[src/rtl/risc16_pkg.sv]
// Shared types and constants for the RISC16 instruction-memory loader.
package risc16_pkg;

    localparam logic [7:0] SYNC_BYTE = 8'hA5;

    typedef enum logic [2:0] {
        StIdle,
        StLenHi,
        StLenLo,
        StDataHi,
        StDataLo,
        StCheck,
        StDone,
        StError
    } loader_state_t;

    typedef enum logic [1:0] {
        ERR_NONE    = 2'd0,
        ERR_LEN     = 2'd1,
        ERR_CHK     = 2'd2,
        ERR_TIMEOUT = 2'd3
    } err_code_t;

    function automatic logic len_legal(input logic [15:0] len, input int unsigned depth);
        return (len != 16'd0) && (32'(len) <= depth);
    endfunction

endpackage

[src/rtl/risc16_load_timeout.sv]
// Idle-cycle watchdog for an in-progress frame; expired fires on the TIMEOUT_CYC-th
// consecutive idle cycle unless clr is asserted in that same cycle.
module risc16_load_timeout #(
    parameter int unsigned TIMEOUT_CYC = 4096
) (
    input  logic clk,
    input  logic reset_n,
    input  logic clr,
    input  logic en,
    output logic expired
);

    localparam int unsigned CW = $clog2(TIMEOUT_CYC + 1);

    logic [CW-1:0] cnt_q;

    assign expired = en && !clr && (cnt_q == CW'(TIMEOUT_CYC - 1));

    always_ff @(posedge clk or negedge reset_n) begin
        if (!reset_n) begin
            cnt_q <= '0;
        end else if (clr || !en || expired) begin
            cnt_q <= '0;
        end else begin
            cnt_q <= cnt_q + 1'b1;
        end
    end

endmodule

[src/rtl/risc16_imem_loader.sv]
// Framed byte-stream loader for RISC16 imem: parses A5/LEN/data/CHK frames, writes words,
// and releases the core only after a frame passes its XOR checksum.
module risc16_imem_loader
    import risc16_pkg::*;
#(
    parameter int unsigned IMEM_DEPTH  = 256,
    parameter int unsigned TIMEOUT_CYC = 4096
) (
    input  logic        clk,
    input  logic        reset_n,
    input  logic        in_valid,
    input  logic [7:0]  in_data,
    output logic        in_ready,
    output logic        imem_we,
    output logic [15:0] imem_waddr,
    output logic [15:0] imem_wdata,
    output logic        core_run,
    output logic        done,
    output logic        error,
    output logic [1:0]  err_code
);

    loader_state_t state_q;
    err_code_t     err_q;
    logic [15:0]   len_q;
    logic [15:0]   count_q;
    logic [7:0]    hi_q;
    logic [7:0]    chk_q;
    logic          accept;
    logic          timeout_en;
    logic          timeout_hit;
    logic [15:0]   len_full;

    assign accept     = in_valid && in_ready;
    assign timeout_en = (state_q inside {StLenHi, StLenLo, StDataHi, StDataLo, StCheck});
    assign len_full   = {len_q[15:8], in_data};
    assign err_code   = err_q;

    risc16_load_timeout #(
        .TIMEOUT_CYC (TIMEOUT_CYC)
    ) u_timeout (
        .clk     (clk),
        .reset_n (reset_n),
        .clr     (accept),
        .en      (timeout_en),
        .expired (timeout_hit)
    );

    always_ff @(posedge clk or negedge reset_n) begin
        if (!reset_n) begin
            state_q    <= StIdle;
            err_q      <= ERR_NONE;
            len_q      <= '0;
            count_q    <= '0;
            hi_q       <= '0;
            chk_q      <= '0;
            in_ready   <= 1'b0;
            imem_we    <= 1'b0;
            imem_waddr <= '0;
            imem_wdata <= '0;
            core_run   <= 1'b0;
            done       <= 1'b0;
            error      <= 1'b0;
        end else begin
            in_ready <= 1'b1;
            imem_we  <= 1'b0;
            // timeout_hit is already masked by accept, so a late byte always wins
            if (timeout_hit) begin
                state_q <= StError;
                error   <= 1'b1;
                err_q   <= ERR_TIMEOUT;
            end else if (accept) begin
                unique case (state_q)
                    StIdle: begin
                        if (in_data == SYNC_BYTE) state_q <= StLenHi;
                    end
                    StLenHi: begin
                        len_q[15:8] <= in_data;
                        state_q     <= StLenLo;
                    end
                    StLenLo: begin
                        len_q <= len_full;
                        if (len_legal(len_full, IMEM_DEPTH)) begin
                            chk_q      <= '0;
                            count_q    <= '0;
                            imem_waddr <= '0;
                            state_q    <= StDataHi;
                        end else begin
                            state_q <= StError;
                            error   <= 1'b1;
                            err_q   <= ERR_LEN;
                        end
                    end
                    StDataHi: begin
                        hi_q    <= in_data;
                        chk_q   <= chk_q ^ in_data;
                        state_q <= StDataLo;
                    end
                    StDataLo: begin
                        imem_we    <= 1'b1;
                        imem_waddr <= count_q;
                        imem_wdata <= {hi_q, in_data};
                        chk_q      <= chk_q ^ in_data;
                        count_q    <= count_q + 16'd1;
                        state_q    <= (count_q + 16'd1 == len_q) ? StCheck : StDataHi;
                    end
                    StCheck: begin
                        if (in_data == chk_q) begin
                            state_q  <= StDone;
                            done     <= 1'b1;
                            error    <= 1'b0;
                            err_q    <= ERR_NONE;
                            core_run <= 1'b1;
                        end else begin
                            state_q <= StError;
                            error   <= 1'b1;
                            err_q   <= ERR_CHK;
                        end
                    end
                    StDone, StError: begin
                        if (in_data == SYNC_BYTE) begin
                            state_q  <= StLenHi;
                            core_run <= 1'b0;
                            done     <= 1'b0;
                            error    <= 1'b0;
                            err_q    <= ERR_NONE;
                        end
                    end
                    default: state_q <= StIdle;
                endcase
            end
        end
    end

endmodule

[config.mk]
export PLATFORM = asap7
export DESIGN_NAME = risc16_imem_loader
export DESIGN_NICKNAME = d
export VERILOG_FILES = /design/src/rtl/risc16_pkg.sv /design/src/rtl/risc16_load_timeout.sv /design/src/rtl/risc16_imem_loader.sv
export SDC_FILE = /design/constraint.sdc
export NUM_CORES = 1
export LEC_CHECK = 0
export BUFFER_PORTS_ARGS = -buffer_cell BUFx2_ASAP7_75t_R
export CAP_MARGIN = 5
export CORE_UTILIZATION = 45
export CORNER = TC
export CTS_BUF_LIST = BUFx2_ASAP7_75t_R
export CTS_CLUSTER_DIAMETER = 10
export DETAILED_ROUTE_END_ITERATION = 8
export HOLD_SLACK_MARGIN = 2.0
export SLEW_MARGIN = 10
export SYNTH_ARGS = -nofsm -noshare
export SYNTH_HDL_FRONTEND = slang
export SYNTH_SLANG_ARGS = --single-unit
[constraint.sdc]
# times in ps, capacitances in fF
create_clock -name clk -period 960 [get_ports clk]
set_input_delay 144 -clock clk [delete_from_list [all_inputs] [get_ports clk]]
set_output_delay 144 -clock clk [all_outputs]
set_load 2 [all_outputs]
==> results.yml, run 1 <==
status:
  status: "complete, no violations"
finish:
  register_cell_area_after_layout_um2: 38.7
  layout.cells.non_filler: 759
  num_antenna_cells: 0
  mostFrequentLayoutCells: "TIEHIx1, DFFASRHQNx1, INVx1, BUFx2"
  multi_input_comb_area_um2: 34.5
  syn_to_final_growth_pct: 12.4
  finalNetCount: 669
  layout-drive-gt1-share: 0.267
  fillCellCount: 909
  layout.cells.most_common: "TIEHIx1"
clocking:
  cts_num_sinks: 102
  cts_tree: "done"
  cts-resized-gates: 0
  clkLatencyLatePin_ps: 76
  number_of_buffers_added_by_the_clock_tree_synthesis_step: 9
  htree_levels: 3
  cts.path.max_buffers: 2
  post-cts-setup-buffers: 0
  cts_root_buf: "BUFx2"
  cts_hold_repair.buffers: 0
  cts.reportedPaths.clkPinSlew_ps: 54
routing:
  dr.pass1.iters: 4
  vias: 5314
  ant_nets: 0
  sum_of_routed_wire_length_over_all_layers_um: 1540
  drt-initial-drc-count: 118
  drt-vias-per-instance: 7.00
  post_drt_wl_per_cell_um: 2.03
  remaining_drc_errors: 0
worst_setup_path:
  crit_path_frequent_cell: "AND5x1"
  worst_setup_path_end_kind: "flip-flop"
  cp_data_arrival_time_ps: 515
  worstSetupStartpoint: "count_q[0]$_DFFE_PN0P_"
  req_time_crit_path_ps: 1020
  crit_fanout: 15
  critical_path.max_stage_delay_ps: 102
  cell_by_cell_trace_of_the_critical_path: "OR5x1, OR4x1, XNOR2x2, AND3x1, AND5x1, AND5x1, OR3x2"
  worst_setup_path_start_kind: "flip-flop"
  reg2reg_from: "count_q[0]$_DFFE_PN0P_"
  crit_type: "flip-flop to flip-flop"
  crit_slowest_cell: "OR5x1"
yosys:
  synth_simple_gate_area_frac: 0.195
  synth_top_area_frac: 0.490
  synth.lib_cells_used.distinct: 33
  ys_seq_elements: 102
  ys_top_cells_by_area: "DFFASRHQNx1, OA21x2, NAND2x1"
  postSynthAreaPerCell_um2: 0.148
  area_fraction_in_compound_gates_after_synthesis: 0.194
  dominant_combinational_cell_family_by_area_after_synthesis: "simple AND/OR/NAND/NOR gates"
  synthArstFlopShare: 1.00
  post_synth_fa_ha_maj_area_fraction: 0
  syn-cell-area_um2: 78.8
  netlist.top_cell.by_area: "DFFASRHQNx1"
  synthesis.yosys.warnings: 1
  syn-instance-count: 532
  synth-seq-area-share: 0.490
  synthXorXnorAreaFrac: 0.0492
  synth_flop_cell: "DFFASRHQNx1"
timing:
  worst_slew_pin_slew_ps: 217
  fin_ws_ps: 505
  maxSlewViolCount: 0
  achievable-frequency_mhz: 2200
  period_minus_slack_ps: 455
  post-route-period-util: 0.474
  setup_viol_count_final: 0
  hold_viol_final: 0
  tns_setup_ps: 0
  relSlewSlack: 0.321
  timing.clock.skew_ps: 8.60
  rsz0062_at_grt: "false"
grt:
  grt_pass1_vias: 4825
  groute.usage.overall: 0.0825
  gr-total-overflow: 0
  grt_max_degree: 66
  grt_first_pass_wirelength_um: 2430
power:
  cellPowerDensity_nw_per_um2: 5720
  ir_worst_vdd_mv: 1.33
  power.static_leakage_nw: 56.2
floorplanning:
  die_h_um: 15.2
  die_w_um: 15.2
  floorplan.rows: 48
  initial_utilization: 0.462
  io-pin-count: 50
  fp.dieArea_um2: 232
  coreArea_um2: 171
place:
  io_buffer_count: 49
  place_congestion: 0.533
  placed_cells: 743
  dp.final_hpwl_um: 1060
  post-place-ws_ps: 463
job:
  max-cap-violations: 0
min_path:
  worstHoldPathType: "flip-flop to flip-flop"
  worst_hold_startpoint: "error$_DFFE_PN0P_"
[power by group]
part | switching [mW] | internal, mW
Clock | 0.0469 | 0.0144
Sequential | 0.0511 | 0.178
Combinational | 0.0997 | 0.117
[registers in the layout, indices dropped and copies added (netlist names)]
signal / flops
chk_q: 8
count_q: 16
done: 1
err_code: 2
error: 1
hi_q: 8
imem_waddr: 16
imem_wdata: 16
imem_we: 1
in_ready: 1
len_q: 16
state_q: 3
u_timeout.cnt_q: 13
[layout make-up]
class	instances	area share
Clock buffer	9	0.00740
Sequential cell	102	0.436
Multi-Input combinational cell	329	0.390
Tap cell	96	0.0316
Inverter	61	0.0301
Tie cell	103	0.0508
Timing Repair Buffer	52	0.0434
Clock inverter	7	0.0104
[path summary, 6_finish.rpt]
path	end	slack (ps)	cells past startpoint
worst max-delay path	state_q[2]$_DFFE_PN0P_	505	7
worst min-delay path	error$_DFFE_PN0P_	56	1
worst max register to register	state_q[2]$_DFFE_PN0P_	505	7
worst min register to register	error$_DFFE_PN0P_	56	1
max in group asynchronous	state_q[2]$_DFFE_PN0P_	737	2
min in group asynchronous	imem_waddr[4]$_DFFE_PN0P_	72	1
[synthesized netlist by cell type (2+ instances only)]
library cell    n
AOI21x1         2
AO32x1         14
OA211x2         4
XNOR2x2        17
NOR3x1          2
NAND2x1        53
AND4x1          7
XNOR2x1         2
OA21x2         53
OAI22x1        16
AOI22x1         3
OAI21x1        15
AND2x2          7
OR3x1          16
AND3x1         26
DFFASRHQNx1   102
OR4x1          12
OA22x2          2
OR2x2          17
INVx1          61
AO21x1         30
AND5x1          4
BUFx2          33
BUFx3           6
XOR2x2          5
NOR2x1         10
OR5x1           7
[routing by layer]
metal / global-route usage / routed length (um) / part of all wire
M2: 0.193 / 611 / 0.40
M3: 0.164 / 773 / 0.50
M5: 0.0195 / 34 / 0.022
M7: 0 / 0 / 0
M6: 0 / 0 / 0
M4: 0.0277 / 118 / 0.077
[metrics by stage]
stage               area [um^2]  hold slack (ps)   util  total power, mW
floorplan                  83.3             55.1      -            0.412
global placement           87.0             57.1  0.510            0.448
finish                     88.6             55.9  0.519            0.507
CTS                        88.6             56.1  0.519            0.510
global route               88.6             57.6  0.519            0.527
detailed placement         87.0             57.6  0.510            0.450
[cells by family (layout without fill, tap and decap cells)]
kind of cell / Yosys count / in the layout
buffers and inverters: 100 / 129
other: 1 / 103
XOR/XNOR: 24 / 24
AND/OR/NAND/NOR: 165 / 165
flip-flops: 102 / 102
AO/OA/AOI/OAI: 140 / 140
[critical path: cells and delay by family, from the launching register on]
family / cells / cell delay (ps)
DFF: 1 / 99
xor gates and xnor gates: 1 / 36
and+or+nand+nor: 6 / 301
No activity file was read; power rests on OpenSTA's default activity.
==> run 2, diff against run 1 <==
Settings changed: PLACE_DENSITY set to 0.67.
Clock period 960 ps to 400 ps, I/O delays scaled along.
==> run 2 against run 1 <==
Clock power grew to 2.7 times the previous value. Maximum frequency is 16% higher. Register-to-register slack worse by 500 ps. Hold slack worse by 47 ps. Largest cell class unchanged. Critical endpoint unchanged. Core utilization is 1.4 points higher. Wire length is 1.2% lower. Power is 150% higher. Via count is 1.7% higher. Worst setup slack worse by 500 ps. Count of clock-buffer cells in the layout stayed put.
==> results.yml, run 2 (same netlist as run 1, synthesis figures left out) <==
timing:
  fin_ws_ps: 7.21
  post-route-period-util: 0.982
  achievable-frequency_mhz: 2550
  holdWs_ps: 8.80
  tns_setup_ps: 0
  rsz0062_at_grt: "false"
  setup_viol_count_final: 0
  relSlewSlack: 0.384
  hold_viol_final: 0
  worst_slew_pin_slew_ps: 197
  period_minus_slack_ps: 393
  maxSlewViolCount: 0
  timing.clock.skew_ps: 10.6
routing:
  m4_wl_um: 116
  vias: 5402
  dr.pass1.iters: 4
  remaining_drc_errors: 0
  m3RoutedLength_um: 764
  post_drt_wl_per_cell_um: 1.94
  sum_of_routed_wire_length_over_all_layers_um: 1520
  ant_nets: 0
  detail_route.wirelength.m2_um: 599
  drt-vias-per-instance: 6.89
  drt-initial-drc-count: 140
place:
  place_congestion: 0.557
  placement.cell_area_um2: 88.9
  dp.final_hpwl_um: 1070
  post-place-ws_ps: 25.5
  io_buffer_count: 49
  placed_cells: 764
clocking:
  cts.reportedPaths.clkPinSlew_ps: 61
  cts_num_sinks: 102
  clkLatencyLatePin_ps: 77
  cts-resized-gates: 0
  number_of_buffers_added_by_the_clock_tree_synthesis_step: 9
  cts_tree: "done"
  cts_root_buf: "BUFx2"
  htree_levels: 3
  cts.path.max_buffers: 2
worst_setup_path:
  cp_data_arrival_time_ps: 451
  endpoint: "state_q[2]$_DFFE_PN0P_"
  worst_setup_path_start_kind: "flip-flop"
  crit_fanout: 8
  worst_setup_path_end_kind: "flip-flop"
  req_time_crit_path_ps: 459
  setup.reg_to_reg.worst_slack_ps: 7
  critical_path.reg2reg.endpoint: "state_q[2]$_DFFE_PN0P_"
  worstSetupStartpoint: "count_q[3]$_DFFE_PN0P_"
  crit_type: "flip-flop to flip-flop"
  reg2reg_from: "count_q[3]$_DFFE_PN0P_"
  timing.reg2reg.worst_path_depth: 8
power:
  power.static_leakage_nw: 60.0
  cellPowerDensity_nw_per_um2: 13800
  ir_worst_vdd_mv: 3.28
finish:
  register_cell_area_after_layout_um2: 38.7
  syn_to_final_growth_pct: 15.4
  mostFrequentLayoutCells: "TIEHIx1, DFFASRHQNx1, INVx1, BUFx2"
  num_antenna_cells: 0
  layout.cells.non_filler: 784
  fillCellCount: 887
  layout.cells.most_common: "TIEHIx1"
  multi_input_comb_area_um2: 34.5
  layout-drive-gt1-share: 0.294
  design_area_um2: 91.0
  finalNetCount: 694
grt:
  grt_pass1_vias: 4973
  groute.usage.overall: 0.0822
  m2_track_usage_gr: 0.195
  gr-total-overflow: 0
  grt_first_pass_wirelength_um: 2460
  global_route.usage.m4: 0.0182
  globalRoutem3Util: 0.164
  grt_max_degree: 103
  globalRoute.busiestLayer: "M2"
floorplanning:
  die_h_um: 15.2
  fp.dieArea_um2: 232
  floorplan.rows: 48
  io-pin-count: 50
  die_w_um: 15.2
  initial_utilization: 0.462
  coreArea_um2: 171
status:
  status: "complete, no violations"
min_path:
  worstHoldPathType: "input pin to flip-flop"
  worst_hold_startpoint: "in_data[7]"
job:
  max-cap-violations: 0
-- run 2: cell types whose count changed in the layout (fill, tap and decap cells not counted), sizes merged --
cell and change:
BUF +25
-- run 2: area by class of cell --
type / count / share of cell area
Inverter: 61 / 0.0293
Sequential cell: 102 / 0.425
Multi-Input combinational cell: 329 / 0.379
Tap cell: 96 / 0.0308
Clock buffer: 9 / 0.00721
Tie cell: 103 / 0.0495
Timing Repair Buffer: 77 / 0.0663
Clock inverter: 7 / 0.0127
-- run 2: what timing repair did --
action                                 4_1_cts  5_1_grt
hold buffers                                 1        3
endpoints found under the hold margin        2        6
setup buffers                                0        0
-- run 2: where the power goes --
part	switching (mW)	leakage (nW)	internal (mW)
Clock	0.124	1.98	0.0406
Combinational	0.269	41.0	0.299
Sequential	0.0984	17.1	0.427
-- run 2: worst min path at each step --
stage / endpoint / slack [ps] / cells past startpoint
2_1_floorplan: chk_q[0]$_DFFE_PN0P_ / 39 / 0
3_3_place_gp: error$_DFFE_PN0P_ / 58 / 1
3_5_place_dp: imem_waddr[4]$_DFFE_PN0P_ / 58 / 1
4_1_cts: len_q[0]$_DFFE_PN0P_ / 3 / 2
5_1_grt: hi_q[2]$_DFFE_PN0P_ / 3 / 2
6_report: hi_q[7]$_DFFE_PN0P_ / 9 / 2
-- run 2: stage by stage --
step           total power [mW]   util
4_1_cts                    1.26  0.532
3_5_place_dp               1.10  0.521
5_1_grt                    1.31  0.533
3_3_place_gp               1.10  0.521
6_report                   1.26  0.533
2_1_floorplan             0.988      -
-- run 2: critical path: stages (launching register included) --
cell         delay, ps
DFFASRHQNx1         76
OR5x1               68
BUFx3               36
OR3x1               31
AO21x1              27
XNOR2x2             31
AND5x1              42
AND5x1              43
OR3x2               19
-- run 2: metal layers --
metal  vias up  part of all wire
M1        2008                 -
M2        3074              0.39
M3         279              0.50
M4          41             0.076
M5           0             0.027
M6           0                 0
M7           -                 0
